--- src/rtl/riscv_pkg.sv ---
// Shared RV32I definitions for the fetch stage.
//   XLEN          : integer register / PC width
//   NOP_INSTR     : canonical NOP (addi x0,x0,0) shown to decode when idle
//   fetch_entry_t : one fetched instruction tagged with its PC
package riscv_pkg;

  localparam int XLEN = 32;
  localparam logic [XLEN-1:0] NOP_INSTR = 32'h0000_0013;

  typedef struct packed {
    logic [XLEN-1:0] pc;
    logic [XLEN-1:0] instr;
  } fetch_entry_t;

  localparam int FETCH_ENTRY_W = $bits(fetch_entry_t);

endpackage

--- src/rtl/fetch_stage_if.sv ---
// Instruction-memory request/response bus.
//   ImemReq    : fetch request valid (master -> slave)
//   ImemAddr   : fetch address (master -> slave)
//   ImemGnt    : request accepted this cycle (slave -> master)
//   ImemRvalid : response word valid, in order (slave -> master)
//   ImemRdata  : response instruction word (slave -> master)
interface fetch_stage_if;
  import riscv_pkg::*;

  logic            ImemReq;
  logic [XLEN-1:0] ImemAddr;
  logic            ImemGnt;
  logic            ImemRvalid;
  logic [XLEN-1:0] ImemRdata;

  modport master (
    output ImemReq, ImemAddr,
    input  ImemGnt, ImemRvalid, ImemRdata
  );

  modport slave (
    input  ImemReq, ImemAddr,
    output ImemGnt, ImemRvalid, ImemRdata
  );

endinterface

--- src/rtl/fetch_fifo.sv ---
// Small synchronous FIFO buffering fetched {pc, instr} entries.
//   clk, rst      : clock, asynchronous active-high reset
//   flush_i       : empty the FIFO; overrides push/pop that cycle
//   push_i/wdata_i: write an entry (ignored when full)
//   pop_i         : retire the head entry (ignored when empty)
//   head_o        : current head entry, combinational
//   full_o/empty_o: occupancy flags
module fetch_fifo #(
  parameter int DEPTH = 2,
  parameter int W     = 64
) (
  input  logic         clk,
  input  logic         rst,
  input  logic         flush_i,
  input  logic         push_i,
  input  logic [W-1:0] wdata_i,
  input  logic         pop_i,
  output logic [W-1:0] head_o,
  output logic         full_o,
  output logic         empty_o
);

  localparam int AW = (DEPTH > 1) ? $clog2(DEPTH) : 1;
  localparam int CW = AW + 1;
  localparam logic [CW-1:0] DEPTH_C = CW'(DEPTH);

  logic [W-1:0]  mem [DEPTH];
  logic [AW-1:0] rd_ptr_q, rd_ptr_d;
  logic [AW-1:0] wr_ptr_q, wr_ptr_d;
  logic [CW-1:0] count_q, count_d;
  logic          do_push, do_pop;

  assign full_o  = (count_q == DEPTH_C);
  assign empty_o = (count_q == '0);
  assign head_o  = mem[rd_ptr_q];

  assign do_push = push_i & ~full_o & ~flush_i;
  assign do_pop  = pop_i & ~empty_o & ~flush_i;

  always_comb begin
    rd_ptr_d = rd_ptr_q;
    wr_ptr_d = wr_ptr_q;
    count_d  = count_q;
    if (flush_i) begin
      rd_ptr_d = '0;
      wr_ptr_d = '0;
      count_d  = '0;
    end else begin
      // Pointers are power-of-two sized, so they wrap naturally.
      if (do_push) wr_ptr_d = wr_ptr_q + 1'b1;
      if (do_pop)  rd_ptr_d = rd_ptr_q + 1'b1;
      count_d = count_q + CW'(do_push) - CW'(do_pop);
    end
  end

  always_ff @(posedge clk or posedge rst) begin
    if (rst) begin
      rd_ptr_q <= '0;
      wr_ptr_q <= '0;
      count_q  <= '0;
    end else begin
      rd_ptr_q <= rd_ptr_d;
      wr_ptr_q <= wr_ptr_d;
      count_q  <= count_d;
    end
  end

  // Storage is not reset: an entry is only visible once count covers it.
  always_ff @(posedge clk) begin
    if (do_push) mem[wr_ptr_q] <= wdata_i;
  end

endmodule

--- src/rtl/fetch_stage.sv ---
// RV32I instruction-fetch stage.
//   clk, reset        : clock, asynchronous active-high reset
//   PCSrcE, PCTargetE : execute-stage redirect request and target
//   StallD            : decode holds its current instruction
//   imem (master)     : ImemReq/ImemAddr/ImemGnt/ImemRvalid/ImemRdata bus
//   InstrD, PCD,
//   PCPlus4D, ValidD  : FIFO head presented to decode (NOP/0/4/0 when empty)
// At most one request is in flight; a request is only issued when the FIFO
// has a free slot, so every granted word is guaranteed somewhere to land.
module fetch_stage
  import riscv_pkg::*;
#(
  parameter logic [31:0] RESET_PC = 32'h0000_0000,
  parameter int          DEPTH    = 2
) (
  input  logic             clk,
  input  logic             reset,
  input  logic             PCSrcE,
  input  logic [XLEN-1:0]  PCTargetE,
  input  logic             StallD,
  fetch_stage_if.master    imem,
  output logic [XLEN-1:0]  InstrD,
  output logic [XLEN-1:0]  PCD,
  output logic [XLEN-1:0]  PCPlus4D,
  output logic             ValidD
);

  logic [XLEN-1:0] pcf_q, pcf_d;
  logic [XLEN-1:0] req_pc_q, req_pc_d;
  logic            outstanding_q, outstanding_d;
  logic            drop_q, drop_d;

  logic            fifo_full, fifo_empty;
  logic            fifo_push, fifo_pop;
  fetch_entry_t    fifo_wdata, fifo_head;
  logic            req_fire;
  logic            rsp_fire;

  assign imem.ImemReq  = ~reset & ~PCSrcE & ~outstanding_q & ~fifo_full;
  assign imem.ImemAddr = pcf_q;

  assign req_fire = imem.ImemReq & imem.ImemGnt;
  // A response with nothing outstanding (e.g. left over from before reset)
  // is not ours and is ignored.
  assign rsp_fire = imem.ImemRvalid & outstanding_q;

  assign fifo_wdata = '{pc: req_pc_q, instr: imem.ImemRdata};
  assign fifo_push  = rsp_fire & ~drop_q & ~PCSrcE;
  assign fifo_pop   = ValidD & ~StallD & ~PCSrcE;

  always_comb begin
    pcf_d         = pcf_q;
    req_pc_d      = req_pc_q;
    outstanding_d = outstanding_q;
    drop_d        = drop_q;

    if (rsp_fire) begin
      outstanding_d = 1'b0;
      drop_d        = 1'b0;
    end

    if (PCSrcE) begin
      // Masking the low bits keeps the new PC word-aligned.
      pcf_d = PCTargetE & ~32'h3;
      // A word still in flight belongs to the squashed path; mark it for
      // discard. Outstanding stays set until it returns so the new request
      // cannot overlap the stale response.
      drop_d = outstanding_q & ~imem.ImemRvalid;
    end else if (req_fire) begin
      req_pc_d      = pcf_q;
      pcf_d         = pcf_q + 32'd4;
      outstanding_d = 1'b1;
    end
  end

  always_ff @(posedge clk or posedge reset) begin
    if (reset) begin
      pcf_q         <= RESET_PC;
      req_pc_q      <= RESET_PC;
      outstanding_q <= 1'b0;
      drop_q        <= 1'b0;
    end else begin
      pcf_q         <= pcf_d;
      req_pc_q      <= req_pc_d;
      outstanding_q <= outstanding_d;
      drop_q        <= drop_d;
    end
  end

  fetch_fifo #(
    .DEPTH (DEPTH),
    .W     (FETCH_ENTRY_W)
  ) u_fifo (
    .clk     (clk),
    .rst     (reset),
    .flush_i (PCSrcE),
    .push_i  (fifo_push),
    .wdata_i (fifo_wdata),
    .pop_i   (fifo_pop),
    .head_o  (fifo_head),
    .full_o  (fifo_full),
    .empty_o (fifo_empty)
  );

  assign ValidD   = ~fifo_empty;
  assign InstrD   = fifo_empty ? NOP_INSTR : fifo_head.instr;
  assign PCD      = fifo_empty ? 32'h0     : fifo_head.pc;
  assign PCPlus4D = PCD + 32'd4;

endmodule

--- src/flat_wrapper.sv ---
// flat-port wrapper written by rule: the top's interface ports become plain ports
module fetch_stage_flat import riscv_pkg::*;
#(
  parameter logic [31:0] RESET_PC = 32'h0000_0000,
  parameter int          DEPTH    = 2
)
  (clk, reset, PCSrcE, PCTargetE, StallD, InstrD, PCD, PCPlus4D, ValidD, imem_ImemReq, imem_ImemAddr, imem_ImemGnt, imem_ImemRvalid, imem_ImemRdata);
  fetch_stage_if imem_i ();
  input  logic clk;
  input  logic reset;
  input  logic PCSrcE;
  input  logic [XLEN-1:0] PCTargetE;
  input  logic StallD;
  output logic [XLEN-1:0] InstrD;
  output logic [XLEN-1:0] PCD;
  output logic [XLEN-1:0] PCPlus4D;
  output logic ValidD;
  output wire logic [$bits(imem_i.ImemReq)-1:0] imem_ImemReq;
  output wire logic [$bits(imem_i.ImemAddr)-1:0] imem_ImemAddr;
  input wire logic [$bits(imem_i.ImemGnt)-1:0] imem_ImemGnt;
  input wire logic [$bits(imem_i.ImemRvalid)-1:0] imem_ImemRvalid;
  input wire logic [$bits(imem_i.ImemRdata)-1:0] imem_ImemRdata;
  assign imem_ImemReq = imem_i.ImemReq;
  assign imem_ImemAddr = imem_i.ImemAddr;
  assign imem_i.ImemGnt = imem_ImemGnt;
  assign imem_i.ImemRvalid = imem_ImemRvalid;
  assign imem_i.ImemRdata = imem_ImemRdata;
  fetch_stage #(.RESET_PC(RESET_PC), .DEPTH(DEPTH)) u_core (.clk(clk), .reset(reset), .PCSrcE(PCSrcE), .PCTargetE(PCTargetE), .StallD(StallD), .imem(imem_i), .InstrD(InstrD), .PCD(PCD), .PCPlus4D(PCPlus4D), .ValidD(ValidD));
endmodule
--- config.mk ---
export PLATFORM = asap7
export DESIGN_NAME = fetch_stage_flat
export DESIGN_NICKNAME = d
export VERILOG_FILES = /design/src/rtl/riscv_pkg.sv /design/src/rtl/fetch_stage_if.sv /design/src/rtl/fetch_fifo.sv /design/src/rtl/fetch_stage.sv /design/src/flat_wrapper.sv
export SDC_FILE = /design/constraint.sdc
export NUM_CORES = 1
export LEC_CHECK = 0
export BUFFER_PORTS_ARGS = -buffer_cell BUFx2_ASAP7_75t_R
export CORE_ASPECT_RATIO = 0.6
export CORE_MARGIN = 3
export CORE_UTILIZATION = 57
export CORNER = WC
export DETAILED_ROUTE_END_ITERATION = 8
export PLACE_DENSITY = 0.82
export SLEW_MARGIN = 20
export SYNTH_ARGS = -nofsm -noshare
export SYNTH_HDL_FRONTEND = slang
export SYNTH_SLANG_ARGS = --single-unit
--- constraint.sdc ---
# times in ps, capacitances in fF
create_clock -name clk -period 1118 [get_ports clk]
set_clock_uncertainty 10 [all_clocks]
set_input_delay 223.6 -clock clk [delete_from_list [all_inputs] [get_ports clk]]
set_output_delay 223.6 -clock clk [all_outputs]
set_load 2 [all_outputs]
### Word-level counts from Yosys, hierarchy flattened

Memories as Yosys holds them, arrays and structs flattened.
Cells that the tools add are included.

| storage, ports and cells | value |
|---|---|
| register bits | 70 |
| memories | 1 |
| bits in writable memories | 128 |
| output and inout bits | 130 |
| logic and storage cells | 59 |

| cells by class | value |
|---|---|
| equality and inequality tests | 1 |
| bitwise logic cells | 22 |
| add/subtract/negate cells | 6 |
| reductions and logical operators | 6 |
| mux-type cells | 16 |

Memories:

| name | words | width | read ports | clocked after memory_dff | wr ports | RTL line | text |
|---|---|---|---|---|---|---|---|
| u_core.u_fifo.mem | 2 | 64 | 1 | 0 | 1 | fetch_fifo.sv:27 | `logic [W-1:0] mem [DEPTH];` |

Operators with widths:

| kind | number |
|---|---|
| $mux 32 | 4 |
| $add 32x3->32 const B | 2 |
| $and 1x1->1 | 14 |
| $mux 1 | 11 |
| $not 1->1 | 8 |
| $reduce_bool 2->1 | 4 |
| $add 1x1->1 const B | 2 |
| $add 2x1->2 | 1 |
| $eq 2x2->1 const B | 1 |
| $logic_not 2->1 | 1 |
| $mux 2 | 1 |
| $reduce_and 2->1 | 1 |
| $sub 2x1->2 | 1 |

### Depth between registers and ports, before layout

Gate-level depths: netlist of the first run.

| logic depth | value |
|---|---|
| depth after elaboration | 8 |
| mapped depth | 10 |
| gate-level depth less buffers | 6 |

### Cells and area by module

From an unflattened synthesis of the first run, not the netlist that was laid out.

| second synthesis, totals | value |
|---|---|
| cell total of the unflattened synthesis | 1,184 |
| area, all modules | 152.871 um^2 |

Modules (own cells, without submodules):

| module | area each (um^2) | instances | cells each |
|---|---|---|---|
| fetch_fifo | 87.699 | 1 | 667 |
| fetch_stage | 65.173 | 1 | 517 |

### Worst setup path before layout of the first run

No wires, ideal clock.

| timing path | value |
|---|---|
| kind | input port to flip-flop |
| start | input reset |
| end | register u_core.pcf_q[12], in the netlist u_core.imem.ImemAddr[12] |
| arrival | 861.2 ps |
| stages on the path | 6 |
| path buffers | 2 |
| setup slack | 211.9 ps |
| path through | INVx1 > AND4x1 > BUFx2 > BUFx2 > AO21x1 > AO21x1 |

| between the ends | value |
|---|---|
| cells in the longest elaborated chain, start to end | 6 |

Ends and longest elaborated chain:

| what | RTL line | text |
|---|---|---|
| from (decl) | flat_wrapper.sv:10 | `input logic reset;` |
| $not 1->1 | fetch_stage.sv:39 | `assign imem.ImemReq = ~reset & ~PCSrcE & ~outstanding_q & ~fifo_full;` |
| $and 1x1->1 (3 in series) | fetch_stage.sv:39 |  |
| $and 1x1->1 | fetch_stage.sv:42 | `assign req_fire = imem.ImemReq & imem.ImemGnt;` |
| $reduce_bool 2->1 (no source line) | -- |  |
| to (signal assigned) | fetch_stage.sv:83 | `pcf_q <= pcf_d;` |
| to (decl) | fetch_stage.sv:28 | `logic [XLEN-1:0] pcf_q, pcf_d;` |

No other way between the ends.
A chain may end at the register's enable or synchronous reset.

### Final worst setup path of the first run

| timing path | value |
|---|---|
| start | register u_core.u_fifo.rd_ptr_q |
| end | output PCPlus4D[28] |

| between the ends | value |
|---|---|
| cells in the longest elaborated chain, start to end | 3 |

Ends and longest elaborated chain:

| what | RTL line | text |
|---|---|---|
| from (decl) | fetch_fifo.sv:28 | `logic [AW-1:0] rd_ptr_q, rd_ptr_d;` |
| from (signal assigned) | fetch_fifo.sv:62 | `rd_ptr_q <= rd_ptr_d;` |
| $mem_v2 2x64 | -- |  |
| $mux 32 | fetch_stage.sv:107 | `assign PCD = fifo_empty ? 32'h0 : fifo_head.pc;` |
| $add 32x3->32 | fetch_stage.sv:108 | `assign PCPlus4D = PCD + 32'd4;` |
| to (decl) | flat_wrapper.sv:16 | `output logic [XLEN-1:0] PCPlus4D;` |

No other way between the ends.

==> results of run 1 <==
==> stage by stage <==
| stage | util (%) | instance area [µm²] |
|---|---|---|
| 2_1_floorplan | - | 147 |
| 3_3_place_gp | 63.5 | 154 |
| 3_5_place_dp | 63.5 | 154 |
| 4_1_cts | 66.0 | 161 |
| 5_1_grt | 66.2 | 161 |
| 6_report | 66.2 | 161 |
==> path summary, 6_finish.rpt <==
| check | start | slack [ps] | end | cells past startpoint |
|---|---|---|---|---|
| max | u_core.u_fifo.rd_ptr_q | 117 | PCPlus4D[28] | 8 |
| min | u_core.u_fifo.mem[0][54] | 70 | u_core.u_fifo.mem[0][54] | 1 |
| max reg2reg | u_core.u_fifo.count_q[0] | 498 | u_core.imem.ImemAddr[16] | 7 |
| min reg2reg | u_core.u_fifo.mem[0][54] | 70 | u_core.u_fifo.mem[0][54] | 1 |
| max in group asynchronous | reset | 751 | u_core.req_pc_q[9] | 5 |
| min in group asynchronous | reset | 115 | u_core.drop_q | 2 |
==> registers in the layout (all words and copies together) (netlist names) <==
name and cells:
u_core.u_fifo.mem 124, u_core.imem.ImemAddr 30, u_core.req_pc_q 30, u_core.u_fifo.count_q 2
u_core.drop_q 1, u_core.outstanding_q 1, u_core.u_fifo.rd_ptr_q 1, u_core.u_fifo.wr_ptr_q 1
==> routing by layer <==
| layer | up-vias | share of wire, % | global-route usage (%) | routed length (µm) |
|---|---|---|---|---|
| M5 | 0 | 5.0 | 2.64 | 169 |
| M4 | 149 | 16 | 4.64 | 535 |
| M2 | 5524 | 38 | 19.7 | 1290 |
| M6 | 0 | 0 | 0 | 0 |
| M7 | - | 0 | 0 | 0 |
| M1 | 3945 | - | - | - |
| M3 | 762 | 41 | 13.1 | 1380 |
==> layout by cell type (no fill, tap or decap), types with 12 or more instances in the layout <==
cell and n:
DFFHQNx1 124, AOI21x1 43, AND3x1 56, TIEHIx1 66
NAND2x1 125, INVx1 106, AO32x1 18, OR2x2 12
BUFx2 199, BUFx10 18, AO21x1 111, XNOR2x2 12
OR3x1 24, DFFASRHQNx1 66, OA211x2 60, AND2x2 55
NOR2x1 54, OA21x2 62
==> layout make-up <==
cell class	instances	share of cell area (%)
tie	72	1.96
tap	88	1.59
multi-input combinational	685	41.9
clock buffer	18	2.22
clock inverter	14	1.55
sequential	190	38.0
inverter	108	2.96
timing repair buffer	209	9.80
==> cells by family after synthesis <==
kind of cell	count (synthesis)
other	2
and+or+nand+nor	351
DFF	190
AOI/OAI and AO/OA	312
xor gates and xnor gates	22
buffers and inverters	243
==> power by group through the flow <==
stage | Combinational [W] | Sequential, W | Clock, W
after CTS | 0.0000991 | 0.000246 | 0.000123
after detailed placement | 0.0000985 | 0.000251 | 0
after floorplan | 0.0000845 | 0.000246 | 0
after global placement | 0.0000968 | 0.000250 | 0
final | 0.0000992 | 0.000246 | 0.000122
after global routing | 0.000105 | 0.000248 | 0.000129
==> cell usage after synthesis <==
cell type,number
AND2x2,55
AND3x1,56
AND4x1,10
AND4x2,2
AND5x1,3
AO21x1,111
AO221x1,6
AO222x2,1
AO22x1,2
AO32x1,18
AOI211x1,2
AOI21x1,43
BUFx12f,2
BUFx2,118
BUFx3,13
BUFx6f,2
DFFASRHQNx1,66
DFFHQNx1,124
INVx1,107
INVx2,1
NAND2x1,125
NOR2x1,54
OA211x2,60
OA21x2,62
OA22x2,3
OAI21x1,4
OR2x2,12
OR3x1,24
OR4x1,8
OR5x1,2
TIEHIx1,1
TIELOx1,1
XNOR2x2,12
XOR2x2,10
==> impl_results.md, run 1 <==
* Sequential cell area at 61.2 µm²
* Req. time, crit path at 884 ps
* # rows at 44
* Fraction of layout cells with a size suffix above 1 at 35.5%
* Largest cells by area after synthesis: DFFHQNx1 25%, DFFASRHQNx1 17%, NAND2x1 7.6%
* P_sw at between 0.0001 and 0.00015 W
* Yosys warnings at 1
* Setup WS pre-CTS at roughly 270 ps
* Status: completed
* Worst EP arrival at 767 ps
* Relative slew slack at a little under a third
* Mapped Cells at 1120
* Buffers on Ports at 191
* Layout Cells excl Fill at 1384
* Switch share at about 30%
* # setup viols final at 0
* Fin worst setup slack at approximately 120 ps
* Largest family of logic cells by synthesized area: compound AO/OA/AOI/OAI gates
* RePlAce Congestion at around 0.57
* Hold Slack at 69.7 ps
* Crit path time final at 1001 ps
* Min-delay worst type: flip-flop to flip-flop
* Fmax at 999 MHz
* Ports at 200
* Number of H-tree levels at 4
* Die outline width at 26.5 µm
* CTS root buffer: BUFx4
* Part of the power in combinational logic at 21.2%
* Clock Sinks at between 150 and 200
* Max Root-Sink Buffers at 2
* Initial Util at 59.2%
* DIE HEIGHT at 18.3 µm
* Seq cells post-synth at 190
* Largest net degree at the start of global routing at 75
* Pre-antenna DRT Iters at 4
* Compound-Gate Fraction of Synth Area at 22.7%
* Antenna viol nets, final at 0
* Post-synth top area share at 25.1%
* Crit-path leading delay family: simple AND/OR/NAND/NOR gates
* Sequential Power Share at roughly 53%
* Fin crit share at 89.5%
* Crit start category: flip-flop
* CP Cell Sequence: BUFx5 > INVx2 > OAI21x1 > AND4x2 > AND4x2 > AND4x1 > XOR2x2 > BUFx2
* Power share of the clock group at a little over a quarter
* Syn avg cell area at 0.129 µm²
* Grt total ovfl at 0
* Number of gates resized after CTS at 0
* Drt initial violations at 331
* Avg Vias per Cell at approximately 7.5
* Detail Placement HPWL at 2570 µm
* Setup TNS at 0 ps
* Area growth, synth to finish at 11.8%
* Global-route wire length before repair at approximately 5000 µm
* Critical setup path kind: flip-flop to output port
* Footprint of the multi-input gates at approximately 67 µm²
* Drt total wl at 3380 µm
* Pwr dens at 2910 nW/µm²
* Slew Viols, Final at 0
* P_int at 0.000326 W
* CP most frequent cell: AND4x2
* Total track usage at 8.11%
* Total Power at approximately 0.00047 W
* Seq/Total Area, Yosys at 42.5%
* Worst path max stage delay at 100 ps
* Static Leak at 1910 nW
* Skew-Pair Late Insertion Delay at 131 ps
* Via count at 10400
* Cell with the largest stage delay on the worst path: AND4x2
* DRC errors left at 0
* Placed cells at between 1000 and 1500
* DIE AREA at 486 µm²
* Tightest Pin Transition at 221 ps
* Final Hold Vio Count at 0
* # fillers at 1268
* CTS clk-pin slew, worst paths at between 20 and 30 ps
* Xor/xnor cell area share of the yosys netlist at 2.45%
* Distinct cells, synth at 34
* Final-stage net count at 1353
* Simple logic cell fraction of the synthesized area at 21.7%
* Core box area at around 240 µm²
* MaxCap Viol Count at 0
* Adder-cell share of the synthesized area at 0%
* Maximum vdd drop at 1130 µV
* CP Max Fanout at 62
* Most area-hungry cell type in the Yosys netlist: DFFHQNx1
* CTS tree: done
* Worst Setup End Kind: output port
* Cell Area, Synth at between 100 and 150 µm²
* Routed wire per std cell at ~2.4 µm
* Ant. Diodes at 0
* Num CTS Buffers at 17
* CP bufs+invs at 3
* RSZ-0062 raised after global routing: no
* Vias in the first global route at 8816
* CTS Hold Bufs at 0
* Post-CTS Setup Bufs at 0
No activity file was read; power rests on OpenSTA's default activity.
==> run 2, diff against run 1 <==
Clock period 1118 ps to 1000 ps, I/O delays scaled along.
==> impl_results.md, run 2 (synthesis gave the netlist of run 1 again) <==
* Vias in the first global route at 8984 (+1.9%)
* Min-delay worst type: flip-flop to flip-flop
* Avg Vias per Cell at 7.51 (+0.20%)
* Initial Util at 59.2% (unchanged)
* Top reg by flops: u_core.u_fifo.mem
* Final-stage net count at 1350 (-0.22%)
* Setup WS pre-CTS at 165 ps (-104 ps)
* CP Max Fanout at 66 (+6.5%)
* Ports at 200 (unchanged)
* Slew Viols, Final at 0 (unchanged)
* Detail Placement HPWL at 2570 µm (+0.18%)
* Number of H-tree levels at 4 (unchanged)
* Routed wire per std cell at 2.44 µm (+0.22%)
* Fraction of layout cells with a size suffix above 1 at 35.4% (-0.072 points)
* Worst Setup SP: u_core.u_fifo.rd_ptr_q
* # setup viols final at 0 (unchanged)
* Fmax at 1020 MHz
* Commonest cells after routing, fill and taps aside: 200 x BUFx2, 124 x NAND2x1, 124 x DFFHQNx1, 111 x AO21x1, 106 x INVx1
* CTS tree: done
* CTS clk-pin slew, worst paths at 26 ps (about the same)
* Buffers on Ports at 191 (unchanged)
* Final Hold Vio Count at 0 (unchanged)
* R2R Path End: u_core.imem.ImemAddr[28]
* # fillers at 1303 (+2.8%)
* Setup TNS at 0 ps (unchanged)
* Core box area at 243 µm² (unchanged)
* RSZ-0062 raised after global routing: no
* Tightest Pin Transition at 227 ps (+6.09 ps)
* Drt initial violations at 336 (+1.5%)
* Critical Path End: PCPlus4D[28]
* Max Root-Sink Buffers at 2 (unchanged)
* Worst EP arrival at 771 ps (+4 ps)
* Critical setup path kind: flip-flop to output port
* CTS root buffer: BUFx4
* Maximum vdd drop at 1380 µV (+23%)
* Clock Sinks at 190 (unchanged)
* Pwr dens at 3320 nW/µm² (+14%)
* Pre-antenna DRT Iters at 4 (unchanged)
* Req. time, crit path at 790 ps (-94 ps)
* Crit Reg-Reg Startpoint: u_core.imem.ImemAddr[2]
* Drt total wl at 3380 µm (unchanged)
* Number of flip-flops in the largest register at 124 (unchanged)
* # rows at 44 (unchanged)
* DRC errors left at 0 (unchanged)
* Static Leak at 1910 nW (+0.20%)
* Reg2reg path depth at 6 (-1)
* Hold Slack at 69.4 ps (-0.264 ps)
* Reg2reg setup slack at 374 ps (-123 ps)
* Total track usage at 8.19% (+0.082 points)
* Status: completed
* Fin crit share at between 90% and 100%
* Skew-Pair Late Insertion Delay at 128 ps (-3 ps)
* Global-route wire length before repair at 5090 µm (+1.4%)
* Worst Setup End Kind: output port
* Relative slew slack at 29.0% (-1.9 points)
* Area growth, synth to finish at 11.1%
* Ant. Diodes at 0 (unchanged)
* Fin worst setup slack at 19.2 ps (-98.1 ps)
* Via count at 10400 (-0.019%)
* RePlAce Congestion at 0.576 (+1.4%)
* Antenna viol nets, final at 0 (unchanged)
* Crit start category: flip-flop
* Num CTS Buffers at 17 (unchanged)
* Crit path time final at 981 ps
* Grt total ovfl at 0 (unchanged)
* MaxCap Viol Count at 0 (unchanged)
* Most common cell after layout, fill and taps aside: BUFx2
* Largest net degree at the start of global routing at 67 (-11%)
* DIE HEIGHT at 18.3 µm (unchanged)
* Die outline width at 26.5 µm (unchanged)
* Utilization after layout at 65.8% (-0.39 points)
* DIE AREA at 486 µm² (unchanged)
-- run 2: changes by cell type in the layout (fill, tap and decap cells not counted), sizes merged --
cell | previous run | this run
CKINVDC | 5 | 0
BUF | 227 | 229
-- run 2: stage by stage --
step                instances  total power, W  area, µm²
CTS                      1381        0.000532        160
global route             1381        0.000548        160
detailed placement       1349        0.000390        154
finish                   1381        0.000532        160
global placement         1349        0.000388        154
floorplan                1190        0.000369        147
-- run 2: worst min path at each step --
stage	from	to	slack, ps	cells after the start
floorplan	u_core.u_fifo.mem[0][34]	u_core.u_fifo.mem[0][34]	67	1
detailed placement	u_core.u_fifo.mem[0][34]	u_core.u_fifo.mem[0][34]	70	1
finish	u_core.u_fifo.mem[0][63]	u_core.u_fifo.mem[0][63]	69	1
CTS	u_core.u_fifo.mem[0][34]	u_core.u_fifo.mem[0][34]	70	1
global placement	u_core.u_fifo.mem[0][48]	u_core.u_fifo.mem[0][48]	69	1
global route	u_core.u_fifo.mem[0][53]	u_core.u_fifo.mem[0][53]	72	1
-- run 2: timing repair --
action,CTS,global route
hold buffers,0,0
resized for setup,0,1
endpoints found under the hold margin,0,0
setup buffers,0,0
endpoints found under the setup margin,0,2
-- run 2: final cells by class --
class / instances / area, µm² / area share [%]
tie: 72 / 3.15 / 1.97
timing repair buffer: 206 / 15.3 / 9.58
sequential: 190 / 61.2 / 38.2
clock buffer: 23 / 4.61 / 2.88
tap: 88 / 2.57 / 1.60
clock inverter: 9 / 0.889 / 0.556
multi-input combinational: 685 / 67.5 / 42.2
inverter: 108 / 4.77 / 2.98
-- run 2: where the power goes --
part	leakage (nW)	switching (W)	internal [W]
logic	1260	0.0000490	0.0000602
registers	540	0.0000360	0.000239
clock network	110	0.0000665	0.0000795
total	1910	0.000151	0.000378
-- run 2: per-layer routing --
layer	up-vias	wire length, µm	global-route usage (%)
M4	151	535	4.84
M3	777	1360	13.1
M2	5511	1290	19.8
M7	-	0	0
M5	0	186	2.81
M6	0	0	0
M1	3939	-	-
-- run 2: critical path: stages (launching register included) --
cell and delay (ps):
DFFASRHQNx1 95, BUFx6f 61, INVx2 80, OAI21x1 38, AND4x2 74, AND4x2 100
AND4x1 63, XOR2x2 42, BUFx2 34
==> run 3, diff against run 2 <==
Settings changed: REMOVE_ABC_BUFFERS set to 1.
==> impl_results.md, run 3 (synthesis gave the netlist of run 1 again) <==
* Status: completed
* Buffers on Ports at 191 (unchanged)
* Sequential cell area at 61.2 µm² (unchanged)
* Routed wire per std cell at 2.46 µm (+0.48%)
* Grt total ovfl at 0 (unchanged)
* Clock Sinks at 190 (unchanged)
* Utilization after layout at 65.5% (-0.26 points)
* CP Max Fanout at 16 (-76%)
* Crit start category: flip-flop
* Worst EP arrival at 735 ps (-36 ps)
* Final Hold Vio Count at 0 (unchanged)
* Total track usage at 8.27% (+0.082 points)
* Drt total wl at 3400 µm (+0.77%)
* Num CTS Buffers at 17 (unchanged)
* P_sw at 0.000143 W (-5.8%)
* Reg2reg path depth at 7 (+1)
* Fin crit share at 94.5% (-3.6 points)
* Number of flip-flops in the largest register at 124 (unchanged)
* Reg2reg setup slack at 350 ps (-25 ps)
* Crit Reg-Reg Startpoint: u_core.u_fifo.count_q[0]
* Fin worst setup slack at 54.8 ps (+35.5 ps)
* Pwr dens at 3200 nW/µm² (-3.9%)
* Ant. Diodes at 0 (unchanged)
* Slew Viols, Final at 0 (unchanged)
* Fraction of layout cells with a size suffix above 1 at 35.6% (+0.20 points)
* Commonest cells after routing, fill and taps aside: 210 x BUFx2, 124 x NAND2x1, 124 x DFFHQNx1, 111 x AO21x1, 106 x INVx1
* Part of the power in combinational logic at 21.8% (+1.0 points)
* CTS Hold Bufs at 0 (unchanged)
* Ports at 200 (unchanged)
* RePlAce Congestion at 0.548 (-4.9%)
* # setup viols final at 0 (unchanged)
* Hold_sp: u_core.u_fifo.mem[0][52]
* P_int at 0.000365 W (-3.6%)
* Initial Util at 59.2% (unchanged)
* Pre-antenna DRT Iters at 4 (unchanged)
* Core box area at 243 µm² (unchanged)
* MaxCap Viol Count at 0 (unchanged)
* Static Leak at 1900 nW (-0.64%)
* Drt initial violations at 250 (-26%)
* Final-stage net count at 1356 (+0.44%)
* Antenna viol nets, final at 0 (unchanged)
* Hold Path Sink: u_core.u_fifo.mem[0][52]
* Vias in the first global route at 9317 (+3.7%)
* Die outline width at 26.5 µm (unchanged)
* Avg Vias per Cell at 7.55 (+0.52%)
* Setup WS pre-CTS at 138 ps (-26.7 ps)
* Sequential Power Share at 53.8% (+2.1 points)
* Footprint of the multi-input gates at 67.5 µm² (unchanged)
* CTS tree: done
* Crit path time final at 945 ps (-35.5 ps)
* DIE AREA at 486 µm² (unchanged)
* CTS root buffer: BUFx4
* Power share of the clock group at 24.5% (-3.0 points)
* R2R Path End: u_core.u_fifo.mem[0][55]
* Switch share at 28.0% (-0.46 points)
* Most common cell after layout, fill and taps aside: BUFx2
* RSZ-0062 raised after global routing: no
* Max Root-Sink Buffers at 2 (unchanged)
* Critical setup path kind: flip-flop to output port
* # rows at 44 (unchanged)
* Worst Setup SP: u_core.u_fifo.count_q[1]
* Tightest Pin Transition at 242 ps (+14.4 ps)
* Detail Placement HPWL at 2550 µm (-1.0%)
* Hold-critical path depth at 1 (unchanged)
* Area growth, synth to finish at 10.7%
* Global-route wire length before repair at 5160 µm (+1.2%)
* DIE HEIGHT at 18.3 µm (unchanged)
* DRC errors left at 0 (unchanged)
* Req. time, crit path at 790 ps (about the same)
* Min-delay worst type: flip-flop to flip-flop
* Total Power at 0.000509 W (-4.2%)
* CTS clk-pin slew, worst paths at 25 ps (about the same)
* Fmax at 1060 MHz (+3.8%)
* Top reg by flops: u_core.u_fifo.mem
* # fillers at 1354 (+3.9%)
* Number of H-tree levels at 4 (unchanged)
* Skew-Pair Late Insertion Delay at 127 ps (about the same)
* Via count at 10500 (+0.81%)
* Largest net degree at the start of global routing at 60 (-10%)
* Worst Setup End Kind: output port
* Maximum vdd drop at 1300 µV (-6.0%)
* Relative slew slack at 24.5% (-4.5 points)
[run 3: what timing repair did]
action | in CTS | in global routing
setup buffers | 0 | 4
hold endpoints to repair | 0 | 0
gates resized for setup | 0 | 2
endpoints found under the setup margin | 0 | 12
[run 3: layer usage]
layer,global-route usage [%],wire (µm),up-vias
M1,-,-,3949
M5,3.41,219,2
M6,0,0,0
M4,4.04,463,170
M7,0,0,-
M3,14.7,1500,758
M2,18.5,1220,5583
[run 3: worst max-delay path: stages (launching register included)]
cell and delay [ps]:
DFFASRHQNx1 120, NAND2x2 60, BUFx2 73, OA211x2 69, AND4x1 54, AND4x2 56
BUFx6f 36, BUFx2 37, NAND2x1 16, XNOR2x2 47, BUFx2 31
[run 3: worst max path at each step]
| stage | endpoint | depth (start not counted) | slack [ps] |
|---|---|---|---|
| 2_1_floorplan | PCPlus4D[28] | 6 | -388 |
| 3_3_place_gp | PCPlus4D[28] | 8 | 150 |
| 3_5_place_dp | PCPlus4D[28] | 8 | 138 |
| 4_1_cts | PCPlus4D[28] | 8 | 3 |
| 5_1_grt | PCPlus4D[22] | 10 | 25 |
| 6_report | PCPlus4D[22] | 10 | 55 |
[run 3: cell type report]
cell class	count	share of cell area (%)
tie cells	72	1.98
clock inverters	3	0.137
repair buffers	212	9.87
multi-input cells	685	42.3
inverters	108	3.00
flip-flops and latches	190	38.4
clock buffers	27	2.65
well taps	88	1.61
[run 3: through the flow]
stage	TNS, ps	std cells	area (µm²)	hold WS, ps
final	0	1385	159	69.5
after global routing	0	1385	159	71.0
after CTS	0	1381	159	69.8
after detailed placement	0	1351	154	69.5
after global placement	0	1351	154	69.0
after floorplan	-13929	1055	136	67.0
[run 3: power groups by stage]
stage,combinational (W),sequential [W],clock (W)
global placement,0.000109,0.000278,0
finish,0.000111,0.000274,0.000125
global route,0.000118,0.000276,0.000132
CTS,0.000111,0.000274,0.000126
detailed placement,0.000111,0.000279,0
floorplan,0.0000906,0.000275,0
